$ cat src/rtl/cjg_stack_pkg.sv
// Shared types and helpers for the memory-backed call/data stack.
package cjg_stack_pkg;

    typedef enum logic [1:0] {
        IDLE  = 2'd0,
        SPILL = 2'd1,
        FILL  = 2'd2
    } state_e;

    function automatic int clog2(input int n);
        int r;
        r = 0;
        for (int i = 0; i < 31; i++)
            if ((1 << i) < n) r = i + 1;
        return r;
    endfunction

endpackage

$ cat src/rtl/cjg_stack_rf.sv
// DEPTH x WIDTH circular register file: one write port, top and bottom read ports.
module cjg_stack_rf #(
    parameter int WIDTH = 32,
    parameter int DEPTH = 16,
    parameter int PW    = 4
) (
    input  logic             clk,
    input  logic             reset,
    input  logic             we,
    input  logic [PW-1:0]    waddr,
    input  logic [WIDTH-1:0] wdata,
    input  logic [PW-1:0]    top_addr,
    output logic [WIDTH-1:0] top_data,
    input  logic [PW-1:0]    bot_addr,
    output logic [WIDTH-1:0] bot_data
);

    logic [WIDTH-1:0] mem [DEPTH];

    always_ff @(posedge clk or negedge reset) begin
        if (!reset) begin
            for (int i = 0; i < DEPTH; i++) mem[i] <= '0;
        end else if (we) begin
            mem[waddr] <= wdata;
        end
    end

    assign top_data = mem[top_addr];
    assign bot_data = mem[bot_addr];

endmodule

$ cat src/rtl/cjg_stack_spill.sv
// Hardware stack with DEPTH on-chip entries that spills/refills through a memory word master.
// Define CJG_STACK_ERR_EN to add a sticky err output for overflow/underflow.
module cjg_stack_spill
    import cjg_stack_pkg::*;
#(
    parameter int          WIDTH      = 32,
    parameter int          DEPTH      = 16,
    parameter int          ADDR_WIDTH = 32,
    parameter int          MEM_DEPTH  = 256,
    parameter int unsigned BASE_ADDR  = 0
) (
    input  logic                  clk,
    input  logic                  reset,
    input  logic [WIDTH-1:0]      d,
    input  logic                  push,
    input  logic                  pop,
    output logic [WIDTH-1:0]      q,
    output logic                  stall,
    output logic                  empty,
    output logic                  mem_req,
    output logic                  mem_we,
    output logic [ADDR_WIDTH-1:0] mem_addr,
    output logic [WIDTH-1:0]      mem_wdata,
    input  logic [WIDTH-1:0]      mem_rdata,
    input  logic                  mem_ack,
    input  logic                  scan_in0,
    input  logic                  scan_en,
    input  logic                  test_mode,
`ifdef CJG_STACK_ERR_EN
    output logic                  err,
`endif
    output logic                  scan_out0
);

    localparam int PW = clog2(DEPTH);
    localparam int CW = clog2(DEPTH + 1);
    localparam int SW = clog2(MEM_DEPTH + 1);
    localparam logic [ADDR_WIDTH-1:0] BASE = ADDR_WIDTH'(BASE_ADDR);

    state_e          state, state_n;
    logic [PW-1:0]   top, top_n, wptr, bot_idx;
    logic [CW-1:0]   count, cnt_n;
    logic [SW-1:0]   spill_cnt, sc_n;
    logic            rf_we, ovf, unf;
    logic [WIDTH-1:0] rf_wdata, top_data, bot_data;
    logic [ADDR_WIDTH-1:0] spill_ext;

    assign wptr      = top + PW'(1);
    // Oldest entry sits count-1 slots below top; wraps naturally when count==DEPTH.
    assign bot_idx   = top - PW'(count) + PW'(1);
    assign rf_wdata  = (state == FILL) ? mem_rdata : d;
    assign spill_ext = ADDR_WIDTH'(spill_cnt);

    cjg_stack_rf #(.WIDTH(WIDTH), .DEPTH(DEPTH), .PW(PW)) u_rf (
        .clk      (clk),
        .reset    (reset),
        .we       (rf_we),
        .waddr    (wptr),
        .wdata    (rf_wdata),
        .top_addr (top),
        .top_data (top_data),
        .bot_addr (bot_idx),
        .bot_data (bot_data)
    );

    always_ff @(posedge clk or negedge reset) begin
        if (!reset) begin
            state     <= IDLE;
            top       <= '0;
            count     <= '0;
            spill_cnt <= '0;
        end else begin
            state     <= state_n;
            top       <= top_n;
            count     <= cnt_n;
            spill_cnt <= sc_n;
        end
    end

    always_comb begin
        state_n = state;
        top_n   = top;
        cnt_n   = count;
        sc_n    = spill_cnt;
        stall   = 1'b0;
        rf_we   = 1'b0;
        ovf     = 1'b0;
        unf     = 1'b0;
        case (state)
            IDLE: begin
                // Refill takes priority; any request waits for it.
                if (count == '0 && spill_cnt != '0) begin
                    state_n = FILL;
                    stall   = push | pop;
                end else if (push) begin
                    if (count != CW'(DEPTH)) begin
                        rf_we = 1'b1;
                        top_n = wptr;
                        cnt_n = count + CW'(1);
                    end else if (spill_cnt != SW'(MEM_DEPTH)) begin
                        stall   = 1'b1;
                        state_n = SPILL;
                    end else begin
                        ovf = 1'b1;
                    end
                end else if (pop) begin
                    if (count != '0) begin
                        cnt_n = count - CW'(1);
                        top_n = top - PW'(1);
                    end else begin
                        unf = 1'b1;
                    end
                end
            end
            SPILL: begin
                stall = push | pop;
                if (mem_ack) begin
                    sc_n    = spill_cnt + SW'(1);
                    cnt_n   = count - CW'(1);
                    state_n = IDLE;
                end
            end
            FILL: begin
                stall = push | pop;
                if (mem_ack) begin
                    rf_we   = 1'b1;
                    top_n   = wptr;
                    cnt_n   = CW'(1);
                    sc_n    = spill_cnt - SW'(1);
                    state_n = IDLE;
                end
            end
            default: state_n = IDLE;
        endcase
    end

    // Memory outputs derive from registered state only, so they hold until ack.
    assign mem_req   = (state != IDLE);
    assign mem_we    = (state == SPILL);
    assign mem_wdata = (state == SPILL) ? bot_data : '0;
    always_comb begin
        mem_addr = '0;
        if (state == SPILL)     mem_addr = BASE + spill_ext;
        else if (state == FILL) mem_addr = BASE + spill_ext - ADDR_WIDTH'(1);
    end

    assign q         = (count == '0) ? '0 : top_data;
    assign empty     = (count == '0) && (spill_cnt == '0);
    assign scan_out0 = 1'b0;

`ifdef CJG_STACK_ERR_EN
    always_ff @(posedge clk or negedge reset) begin
        if (!reset)          err <= 1'b0;
        else if (ovf | unf)  err <= 1'b1;
    end
    logic unused_scan;
    assign unused_scan = scan_in0 | scan_en | test_mode;
`else
    logic unused_scan;
    assign unused_scan = scan_in0 | scan_en | test_mode | ovf | unf;
`endif

endmodule
$ cat config.mk
export PLATFORM = asap7
export DESIGN_NAME = cjg_stack_spill
export DESIGN_NICKNAME = d
export VERILOG_FILES = /design/src/rtl/cjg_stack_pkg.sv /design/src/rtl/cjg_stack_rf.sv /design/src/rtl/cjg_stack_spill.sv
export SDC_FILE = /design/constraint.sdc
export NUM_CORES = 1
export LEC_CHECK = 0
export BUFFER_PORTS_ARGS = -buffer_cell BUFx2_ASAP7_75t_R
export CORE_UTILIZATION = 55
export CORNER = BC
export DETAILED_ROUTE_END_ITERATION = 12
export PLACE_DENSITY = 0.7
export REMOVE_ABC_BUFFERS = 1
export SYNTH_ARGS = -nofsm -noshare
export SYNTH_HDL_FRONTEND = slang
export SYNTH_SLANG_ARGS = --single-unit
$ cat constraint.sdc
# times in ps, capacitances in fF
create_clock -name clk -period 430 [get_ports clk]
set_clock_uncertainty 15 [all_clocks]
set_input_delay 43 -clock clk [delete_from_list [all_inputs] [get_ports clk]]
set_output_delay 43 -clock clk [all_outputs]
set_load 1 [all_outputs]
# Word level (Yosys, flattened, before mapping)

Cells that the tools add are included.

$add $sub $neg: 9
Multipliers: 0
Div/mod/pow operators: 0
Magnitude comparators: 4
Equality and inequality tests: 14
Shift-type cells: 0
Mux-type cells: 48
Bitwise operators: 4
Reductions and logical operators: 17

Operators by type and width:

| operator             | count |
|---|---|
| $bwmux 512           | 1 |
| $mux 32              | 10 |
| $bmux 32 s4          | 2 |
| $demux 32 s4         | 1 |
| $mux 5               | 7 |
| $mux 4               | 6 |
| $mux 9               | 2 |
| $ne 3x3->1 const B   | 6 |
| $pmux 9 s2           | 1 |
| $ge 5x5->1 const B   | 3 |
| $not 4->5            | 3 |
| $pmux 5 s3           | 1 |
| $mux 2               | 5 |
| $sub 9x1->10 const B | 1 |
| $add 9x1->9 const B  | 1 |
| $logic_not 9->1      | 1 |
| $ne 9x9->1 const B   | 1 |
| $reduce_bool 9->1    | 1 |
| $sub 9x1->9 const B  | 1 |
| $add 4x1->4 const B  | 2 |
| $mux 1               | 8 |
| $pmux 4 s2           | 1 |
| $reduce_and 7->1     | 1 |
| $reduce_and 6->1     | 1 |
| 22 further kinds     | 29 |

Register bits after elaboration: 532
Latch bits: 0
RAM bits: 0
Memory bits (read-only): 0
Input bits: 72
Output and inout bits: 101
Word-level logic and storage cells: 116
Memories kept: 0

# Depth between registers and ports, before layout

Gate-level depths: netlist (run 1).

Depth after elaboration: 7
Depth in mapped cells: 14
Mapped depth without buffers: 9

# Hierarchy

Synthesis (run 1) repeated with hierarchy kept, for this count alone.

Cells, all modules: 3,772
Area total of the unflattened synthesis: 506.990 sq um

By module, submodules not included:

| module          | instances | cells an instance | area each (sq um) | seq. area each (sq um) |
|---|---|---|---|---|
| cjg_stack_rf    | 1         | 3,385             | 464.490           | 194.089 |
| cjg_stack_spill | 1         | 387               | 42.501            | 7.582 |

# Worst setup path after synthesis (run 1)

OpenSTA, ideal clock, no wires.

Path kind: reg2out
Start point: register top[1]
End point: output port mem_wdata[14]
Arrival time: 343.6 ps
Required time: 372.0 ps
Slack: 28.4 ps
Cell stages (with the launch flop): 15
Path buffers: 6
Cell sequence: DFFASRHQNx1 > BUFx2 > BUFx2 > INVx2 > BUFx2 > BUFx2 > OR2x2 > FAx1 > XNOR2x2 > AND3x1 > OR3x1 > NAND2x1 > BUFx2 > BUFx2 > AOI21x1

Cells in the longest elaborated chain, start to end: 7

Ends and longest elaborated chain:

| item                                        | line                   | source |
|---|---|---|
| start: declaration                          | cjg_stack_spill.sv:41  | `logic [PW-1:0] top, top_n, wptr, bot_idx;` |
| start signal: assignment                    | cjg_stack_spill.sv:74  | `top <= top_n;` |
| $sub 4x4->4                                 | cjg_stack_spill.sv:50  | `assign bot_idx = top - PW'(count) + PW'(1);` |
| $add 4x1->4                                 | cjg_stack_spill.sv:50  |  |
| $not 4->5 (not written as such)             | cjg_stack_rf.sv:29     | `assign bot_data = mem[bot_addr];` |
| $bmux 32 s4                                 | cjg_stack_rf.sv:29     |  |
| $mux 32 (not written as such) (2 in series) | cjg_stack_rf.sv:29     |  |
| $mux 32                                     | cjg_stack_spill.sv:140 | `assign mem_wdata = (state == SPILL) ? bot_data : '0;` |
| end: declaration                            | cjg_stack_spill.sv:23  | `output logic [WIDTH-1:0] mem_wdata,` |

Every way passes these cells. The select of a mux whose other input is x is not followed.

# Final worst setup path (run 1)

Start point: register count[1]
End point: output port mem_wdata[8]

Cells in the longest elaborated chain, start to end: 7

Ends and longest elaborated chain:

| item                                        | line                   | source |
|---|---|---|
| start: declaration                          | cjg_stack_spill.sv:42  | `logic [CW-1:0] count, cnt_n;` |
| start signal: assignment                    | cjg_stack_spill.sv:75  | `count <= cnt_n;` |
| $sub 4x4->4                                 | cjg_stack_spill.sv:50  |  |
| $add 4x1->4                                 | cjg_stack_spill.sv:50  |  |
| $not 4->5 (not written as such)             | cjg_stack_rf.sv:29     |  |
| $bmux 32 s4                                 | cjg_stack_rf.sv:29     |  |
| $mux 32 (not written as such) (2 in series) | cjg_stack_rf.sv:29     |  |
| $mux 32                                     | cjg_stack_spill.sv:140 |  |

Every way passes these cells. The select of a mux whose other input is x is not followed.

==> results by group, run 1 <==
Die
  • Die area: between 1000 and 1500 sq um
  • Die width: 33.3 um
  • Core ar.: just under 1000 sq um
  • # rows: roughly 120
  • Die Span Y: ~33 um
  • Io pins: between 150 and 200
  • Starting Density: 0.555

Yosys
  • Async set-reset flop share out of synthesis: 1.00
  • Unique masters post-synth: between 40 and 50
  • YS warnings: 1
  • Gate Count Post-Synth: slightly above 4000
  • Register area share after synthesis: 0.374
  • Post-synthesis area per instance: 0.133 sq um
  • Cell taking the most area after synthesis: DFFASRHQNx1
  • Top-area cell type share of the netlist area: 0.374
  • Mapped cell area: ~540 sq um
  • Number of synthesized register bits: between 500 and 600
  • Synth Flop Type: DFFASRHQNx1
  • Top cells by area, synth: DFFASRHQNx1 37%, OA21x2 15%, NAND2x1 8.6%

Clock tree
  • Clk slew on worst S/H paths: ~15 ps
  • CTS Buf Count: 30
  • TritonCTS clock tree: built
  • H-tree levels: 1
  • Clock Tree Buf Depth: 3
  • Clock Root Buffer: BUFx8
  • Clock latency at the later pin of the worst-skew pair: just over 80 ps
  • Total clock sinks: between 500 and 600

Critical path
  • Worst Path Required: around 370 ps
  • Reg2reg setup slack: around 60 ps
  • CP startpoint kind: flop
  • Critical Path End Type: output pin
  • Crit path DAT: approximately 430 ps
  • Worst r2r path cells: 8
  • Crit Path Class: flop to output pin
  • Max FO, Critical Path: 122

Place
  • Placed Instances: 4730
  • Buffers on Ports: about 170
  • GPL Wtd Cong: around 0.59
  • Post-DP HPWL: 8850 um

Route
  • WL M3: 7440 um
  • DR DRC count: 0
  • Detailed Route Iter0 Violations: ~1000
  • Detail Route Antenna Nets: 0
  • Vias per std cell: 8.87
  • DRT Pass-1 Iters: 4
  • M4 routed WL: 2570 um
  • DR vias: about 43000
  • WL/cell: 3.18 um
  • DRT M2 WL: around 5000 um
  • Total wire length: about 15000 um

Timing
  • Final setup viols: 63
  • Slew Viols, Final: 0
  • Final setup TNS: -1302 ps
  • Hold_ws: roughly 3.1 ps
  • Final worst-path cycle share: 1.14
  • Relative slew slack: 0.179
  • Worst slew pin tran: 263 ps
  • Min Tclk post-route: 491 ps
  • Crit path setup slack, layout: -60.7 ps
  • Hold Vio Cnt, Final: 0
  • Max Fclk: a little over 2000 MHz
  • RSZ-0062 raised after global routing: yes

Layout
  • Synth-to-Final Area Change: 7.95%
  • Layout cell share with drive strength beyond 1: 0.417
  • Post-Layout Cell Count: approximately 4800
  • Fillers: between 5000 and 6000
  • Core Util, Final: 0.599
  • Inserted Diodes: 0
  • Nets@finish: around 4600

Global routing
  • First-pass GRT wire length: 22200 um
  • Largest net degree at the start of global routing: 141
  • GRT Total Usage: 0.161
  • Gr ovfl total: 0
  • Vias in the first global route: roughly 36000

Min path
  • Min-delay worst type: input port to asynchronous set/reset pin

Job
  • # Max-Cap Violations: 0

Run status
  • Status: complete, but fails checks
  • Failing checks: setup timing
==> cell type report <==
class	instances	area (sq um)	share of cell area
inverter	73	3.31	0.00569
tap	288	8.40	0.0144
timing repair buffer	352	34.9	0.0600
sequential	532	202	0.347
tie	533	23.3	0.0401
clock buffer	46	12.3	0.0211
clock inverter	9	0.714	0.00123
multi-input combinational	3002	297	0.511
==> cell usage after synthesis (12+ instances only) <==
cell type / instances
OA21x2: 788
DFFASRHQNx1: 532
NAND2x1: 532
AND2x2: 479
AO21x1: 445
BUFx2: 335
OR3x1: 87
AND3x1: 81
OA211x2: 76
INVx1: 71
OAI21x1: 71
BUFx3: 64
AO32x1: 58
AO22x1: 57
AOI21x1: 53
AO221x1: 45
OR4x1: 39
OR2x2: 37
NOR2x1: 26
XNOR2x2: 25
BUFx12f: 21
OA22x2: 21
AO222x2: 20
BUFx6f: 17
AOI211x1: 15
OAI22x1: 12
==> logic make-up (layout without fill, tap and decap cells) <==
group,Yosys count,after routing,synth area share
XOR/XNOR,28,29,0.00833
adder cells (fa/ha/maj),1,1,0.000379
other,2,533,0.000162
AO/OA/AOI/OAI,1670,1670,0.326
AND/OR/NAND/NOR,1302,1302,0.214
buffers and inverters,511,480,0.0767
flip-flops,532,532,0.374
==> flip-flops by register name (all words and copies together) (netlist names) <==
name / cells
u_rf.mem: 512
spill_cnt: 9
count: 5
top: 4
state: 2
==> through the flow <==
step,area (sq um),setup slack (ps)
finish,582,-60.7
global route,582,-52.6
CTS,580,-13.4
detailed placement,561,19.8
global placement,561,22.1
floorplan,524,-994
==> path summary, 6_finish.rpt <==
path | start | to
setup / recovery | count[1] | mem_wdata[8]
hold / removal | reset | u_rf.mem[162]
setup reg to reg | top[1] | u_rf.mem[201]
hold reg to reg | u_rf.mem[466] | u_rf.mem[466]
max in group asynchronous | reset | u_rf.mem[377]
min in group clk | d[27] | u_rf.mem[315]
==> worst max-delay path: stages (launching register included) <==
cell	delay, ps
DFFASRHQNx1	46
XOR2x2	26
BUFx6f	16
BUFx3	14
BUFx10	19
AND2x4	50
OA21x2	18
OR4x1	26
OA211x2	27
AOI21x1	12
BUFx3	14
==> cells in the final DEF, fill, tap and decap left out, drive strengths merged, types with 58 or more instances in the layout <==
| cell | Yosys | layout |
|---|---|---|
| OA211 | 76 | 76 |
| INV | 73 | 82 |
| AO21 | 445 | 445 |
| AO22 | 58 | 58 |
| OA21 | 788 | 788 |
| OR3 | 87 | 87 |
| TIEHI | 1 | 532 |
| OAI21 | 71 | 71 |
| BUF | 438 | 398 |
| AO32 | 58 | 58 |
| DFFASRHQN | 532 | 532 |
| AND3 | 81 | 81 |
| NAND2 | 532 | 532 |
| AND2 | 479 | 479 |
==> routing by layer <==
metal  part of all wire  vias up  GRT usage
M7              0.00033        -   0.000550
M6               0.0014        2          0
M5                0.023       22     0.0230
M4                 0.17      330     0.0425
M3                 0.48     3968      0.330
M2                 0.32    24000      0.393
M1                    -    14500          -
==> timing repair <==
item	4_1_cts	5_1_grt
hold buffers	12	0
setup buffers	25	6
pin swaps	27	16
endpoints found under the hold margin	283	0
endpoints found under the setup margin	64	51
gates resized for setup	70	25
gates cloned	7	1
Power of run 1 is left out: the tool's default activity adds up to more than one toggle a clock period on the data nets, which glitch-free logic cannot reach.
==> run 2, diff against run 1 <==
Settings changed: REMOVE_ABC_BUFFERS 1 to not set.
==> run 2 against run 1 <==
  * The flow still finishes with violations (setup timing)
  * First-iteration DRC count grew 20%
  * Utilization grew 0.42 points
  * Non-clock buffer count grew 28
  * Largest cell class unchanged
==> results by group, run 2 (synthesis results as in run 1) <==
Run status
  • Status: complete, but fails checks
  • Failing checks: setup timing

Critical path
  • Worst Path Required: about 370 ps
  • CP bufs+invs: 4
  • Crit-path max cell delay: 47 ps
  • Reg-to-Reg Start: top[1]
  • Critical Path End Type: output pin
  • Max FO, Critical Path: between 70 and 80
  • Worst r2r path cells: 9
  • RR Endpoint: u_rf.mem[366]
  • Crit Path Class: flop to output pin
  • Cell family with most CP delay: buffers and inverters
  • Reg2reg setup slack: ~50 ps
  • Worst-path cell chain: XOR2x2 -> BUFx6f -> BUFx4f -> BUFx10 -> AND2x4 -> OA21x2 -> OR4x1 -> OA211x2 -> AOI21x1 -> BUFx3
  • Crit path DAT: approximately 400 ps
  • CP startpoint kind: flop
  • CP max-delay cell: DFFASRHQNx1

Min path
  • Min-delay worst type: input port to asynchronous set/reset pin

Timing
  • Min Tclk post-route: 467 ps
  • Hold Vio Cnt, Final: 0
  • Final worst-path cycle share: 1.09
  • Hold_ws: between 4 and 5 ps
  • Worst slew pin tran: between 200 and 250 ps
  • Relative slew slack: 0.241
  • Max Fclk: roughly 2100 MHz
  • Crit path setup slack, layout: -36.6 ps
  • Final setup viols: 64
  • Slew Viols, Final: 0
  • RSZ-0062 raised after global routing: yes

Die
  • Die width: around 33 um
  • Core ar.: 971 sq um
  • Die area: roughly 1100 sq um
  • Starting Density: 0.555
  • Die Span Y: 33.3 um
  • # rows: about 120
  • Io pins: approximately 170

Route
  • DR vias: 43100
  • Detailed Route Iter0 Violations: roughly 1200
  • Detail Route Antenna Nets: 0
  • DRT Pass-1 Iters: 4
  • WL/cell: 3.23 um
  • Total wire length: about 16000 um
  • DR DRC count: 0
  • Vias per std cell: around 8.9

Place
  • Buffers on Ports: around 170
  • Post-DP HPWL: approximately 9000 um
  • Setup WS pre-CTS: 6.86 ps
  • GPL Wtd Cong: 0.588
  • Placed Instances: 4735

Clock tree
  • Total clock sinks: about 530
  • Clock Tree Buf Depth: 3
  • H-tree levels: 1
  • CTS Buf Count: 31
  • Clock latency at the later pin of the worst-skew pair: about 83 ps
  • Clk slew on worst S/H paths: between 15 and 20 ps
  • Clock Root Buffer: BUFx8
  • TritonCTS clock tree: built

Layout
  • Multi-input gate area: approximately 300 sq um
  • Storage cell area: between 200 and 250 sq um
  • Most frequent cells in the layout: 788 x OA21x2, 532 x DFFASRHQNx1, 532 x TIEHIx1
  • Post-Layout Cell Count: around 4900
  • Max FFs per register: about 510
  • Fillers: approximately 5400
  • Most common cell after layout, fill and taps aside: OA21x2
  • Nets@finish: between 4000 and 5000
  • Largest registers: u_rf.mem: 512 flops, spill_cnt: 9 flops, count: 5 flops
  • Inserted Diodes: 0
  • Layout cell share with drive strength beyond 1: 0.420
  • Top reg by flops: u_rf.mem
  • Synth-to-Final Area Change: 8.71%

Global routing
  • GRT Total Usage: 0.161
  • Largest net degree at the start of global routing: around 110
  • First-pass GRT wire length: 22200 um
  • Vias in the first global route: roughly 36000
  • Gr ovfl total: 0

Job
  • # Max-Cap Violations: 0
==> run 2: repair_timing <==
item                                    in CTS  in global routing
cloned                                       3                 11
pin swaps                                   19                 51
hold buffers                                13                  0
hold endpoints to repair                   117                  0
endpoints found under the setup margin      62                 46
setup buffers                               25                 22
==> run 2: worst max path at each step <==
stage,start,end,slack [ps],depth (start not counted)
after floorplan,top[1],mem_wdata[14],28,14
after global placement,top[1],mem_wdata[25],8,11
after detailed placement,top[1],mem_wdata[25],7,11
after CTS,count[1],mem_wdata[19],-13,11
after global routing,top[1],mem_wdata[15],-32,12
final,top[1],mem_wdata[17],-37,10
==> run 2: cell type report <==
class                      instances  share of cell area
sequential                       532               0.344
multi-input combinational       3001               0.508
tap                              288              0.0143
clock buffer                      41              0.0194
timing repair buffer             380              0.0661
tie                              533              0.0398
inverter                          73             0.00567
clock inverter                    16             0.00221
==> run 2: layer usage <==
metal / vias to the layer above / GRT usage / wire, um
M7: - / 0 / 0
M6: 0 / 0 / 0
M5: 2 / 0.0221 / 386
M4: 334 / 0.0350 / 2510
M3: 3994 / 0.340 / 7750
M2: 24300 / 0.389 / 5080
M1: 14600 / - / -
==> run 2: worst min-delay path, delay by kind of cell <==
kind | cells | cell delay, ps
buffers and inverters | 5 | 76
==> run 2: metrics by stage <==
step	utilization	setup TNS (ps)	area, sq um
detailed placement	0.577	0	560
CTS	0.595	-193	578
floorplan	-	0	562
global placement	0.577	0	560
global route	0.604	-1246	586
finish	0.604	-898	586
Power of run 2 is left out for the same reason.
==> run 3, diff against run 2 <==
Settings changed: CTS_BUF_LIST set to BUFx4_ASAP7_75t_R.
==> run 3 against run 2 <==
  * The run still ends with setup timing unresolved
  * Cell count grew 2.3%
  * Hold slack gained 0.49 ps
  * Design area grew 0.33%
  * Global-route usage grew 0.21 points
  * Register-to-register slack lost 30 ps
  * Critical path type unchanged
==> results by group, run 3 (synthesis results as in run 1) <==
Clock tree
  • TritonCTS clock tree: built
  • Clk slew on worst S/H paths: 14 ps
  • Total clock sinks: ~530
  • Clock latency at the later pin of the worst-skew pair: 84 ps
  • Clock Tree Buf Depth: 3
  • H-tree levels: 3
  • Clock Root Buffer: BUFx4
  • CTS Buf Count: 96

Die
  • Starting Density: 0.555
  • Io pins: 173
  • # rows: around 120
  • Die area: approximately 1100 sq um
  • Core ar.: 971 sq um
  • Die Span Y: ~33 um
  • Die width: roughly 33 um

Place
  • Post-DP HPWL: between 9000 and 10000 um
  • GPL Wtd Cong: 0.588
  • Placed cell areas: 560 sq um
  • Buffers on Ports: 168

Route
  • DR vias: around 43000
  • Detailed Route Iter0 Violations: ~1100
  • Total wire length: 15800 um
  • Detail Route Antenna Nets: 0
  • DRT Pass-1 Iters: 4
  • WL/cell: 3.17 um
  • Vias per std cell: 8.74
  • DR DRC count: 0

Timing
  • Worst slew pin tran: around 210 ps
  • Min Tclk post-route: ~460 ps
  • Final setup viols: 64
  • Max Fclk: 2180 MHz
  • Crit path setup slack, layout: -28.8 ps
  • Relative slew slack: 0.352
  • RSZ-0062 raised after global routing: yes
  • Hold Vio Cnt, Final: 0
  • Slew Viols, Final: 0
  • Final worst-path cycle share: 1.07

Critical path
  • Critical Path End Type: output pin
  • Reg2reg setup slack: between 20 and 25 ps
  • Worst Path Required: 372 ps
  • Crit Path Class: flop to output pin
  • Crit path DAT: around 400 ps
  • CP startpoint kind: flop
  • Max FO, Critical Path: 65

Global routing
  • Largest net degree at the start of global routing: 107
  • Vias in the first global route: 36700
  • First-pass GRT wire length: 22400 um
  • Gr ovfl total: 0
  • GRT Total Usage: 0.163

Layout
  • Design area: 588 sq um
  • Largest registers: u_rf.mem: 512 flops, spill_cnt: 9 flops, count: 5 flops
  • Max FFs per register: just over 500
  • Layout cell share with drive strength beyond 1: 0.434
  • Nets@finish: roughly 4700
  • Top reg by flops: u_rf.mem
  • Most frequent cells in the layout: 788 x OA21x2, 532 x DFFASRHQNx1, 532 x TIEHIx1
  • Most common cell after layout, fill and taps aside: OA21x2
  • Synth-to-Final Area Change: 9.07%
  • Inserted Diodes: 0

Run status
  • Status: complete, but fails checks
  • Failing checks: setup timing

Min path
  • Min-delay worst type: input port to asynchronous set/reset pin

Job
  • # Max-Cap Violations: 0
run 3: cell types whose count changed in the layout (fill, tap and decap cells not counted), sizes merged:
| cell | previous run | this run |
|---|---|---|
| BUF | 421 | 517 |
| INV | 89 | 105 |
run 3: layout make-up:
class,instances,area [sq um]
Sequential cell,532,202
Tap cell,288,8.40
Clock inverter,32,1.90
Timing Repair Buffer,383,38.3
Fill cell,5504,383
Tie cell,533,23.3
Clock buffer,134,13.7
Multi-Input combinational cell,3001,297
Inverter,73,3.32
run 3: timing repair:
action                                  4_1_cts  5_1_grt
gates cloned                                  3       10
endpoints found under the setup margin       64       53
endpoints found under the hold margin       181        0
setup buffers                                23       21
hold buffers                                 20        0
pin swaps                                    21       31
run 3: worst paths after layout:
| kind | cells past startpoint | to | startpoint |
|---|---|---|---|
| setup / recovery | 10 | mem_wdata[24] | count[1] |
| hold / removal | 5 | u_rf.mem[85] | reset |
| setup reg to reg | 10 | u_rf.mem[369] | top[1] |
| hold reg to reg | 2 | u_rf.mem[196] | u_rf.mem[196] |
| max in group asynchronous | 5 | u_rf.mem[508] | reset |
| min in group clk | 3 | u_rf.mem[86] | d[22] |
run 3: layer usage:
metal / up-vias / wire (um) / track usage
M7: - / 0 / 0
M6: 0 / 9 / 0
M5: 8 / 400 / 0.0283
M4: 406 / 2550 / 0.0410
M3: 4070 / 7770 / 0.338
M2: 24300 / 5070 / 0.391
M1: 14700 / - / -
run 3: critical path, stage by stage, from the launching register on:
cell and delay (ps):
DFFASRHQNx1 45, XOR2x2 25, BUFx6f 16, BUFx4f 20, BUFx5 29, AND2x2 37
OA21x2 17, OR4x1 23, OA211x2 29, AOI21x1 11, BUFx2 15
run 3: stage by stage:
step | cells | setup WS, ps | setup TNS [ps] | util | hold slack (ps)
finish | 4976 | -28.8 | -992 | 0.606 | 4.67
floorplan | 4577 | 28.4 | 0 | - | 11.1
global route | 4976 | -37.6 | -1643 | 0.606 | 0.109
global placement | 4735 | 8.47 | 0 | 0.577 | 34.4
CTS | 4946 | -16.3 | -282 | 0.599 | 0.0569
detailed placement | 4735 | 6.86 | 0 | 0.577 | 34.6
Power of run 3 is left out for the same reason.
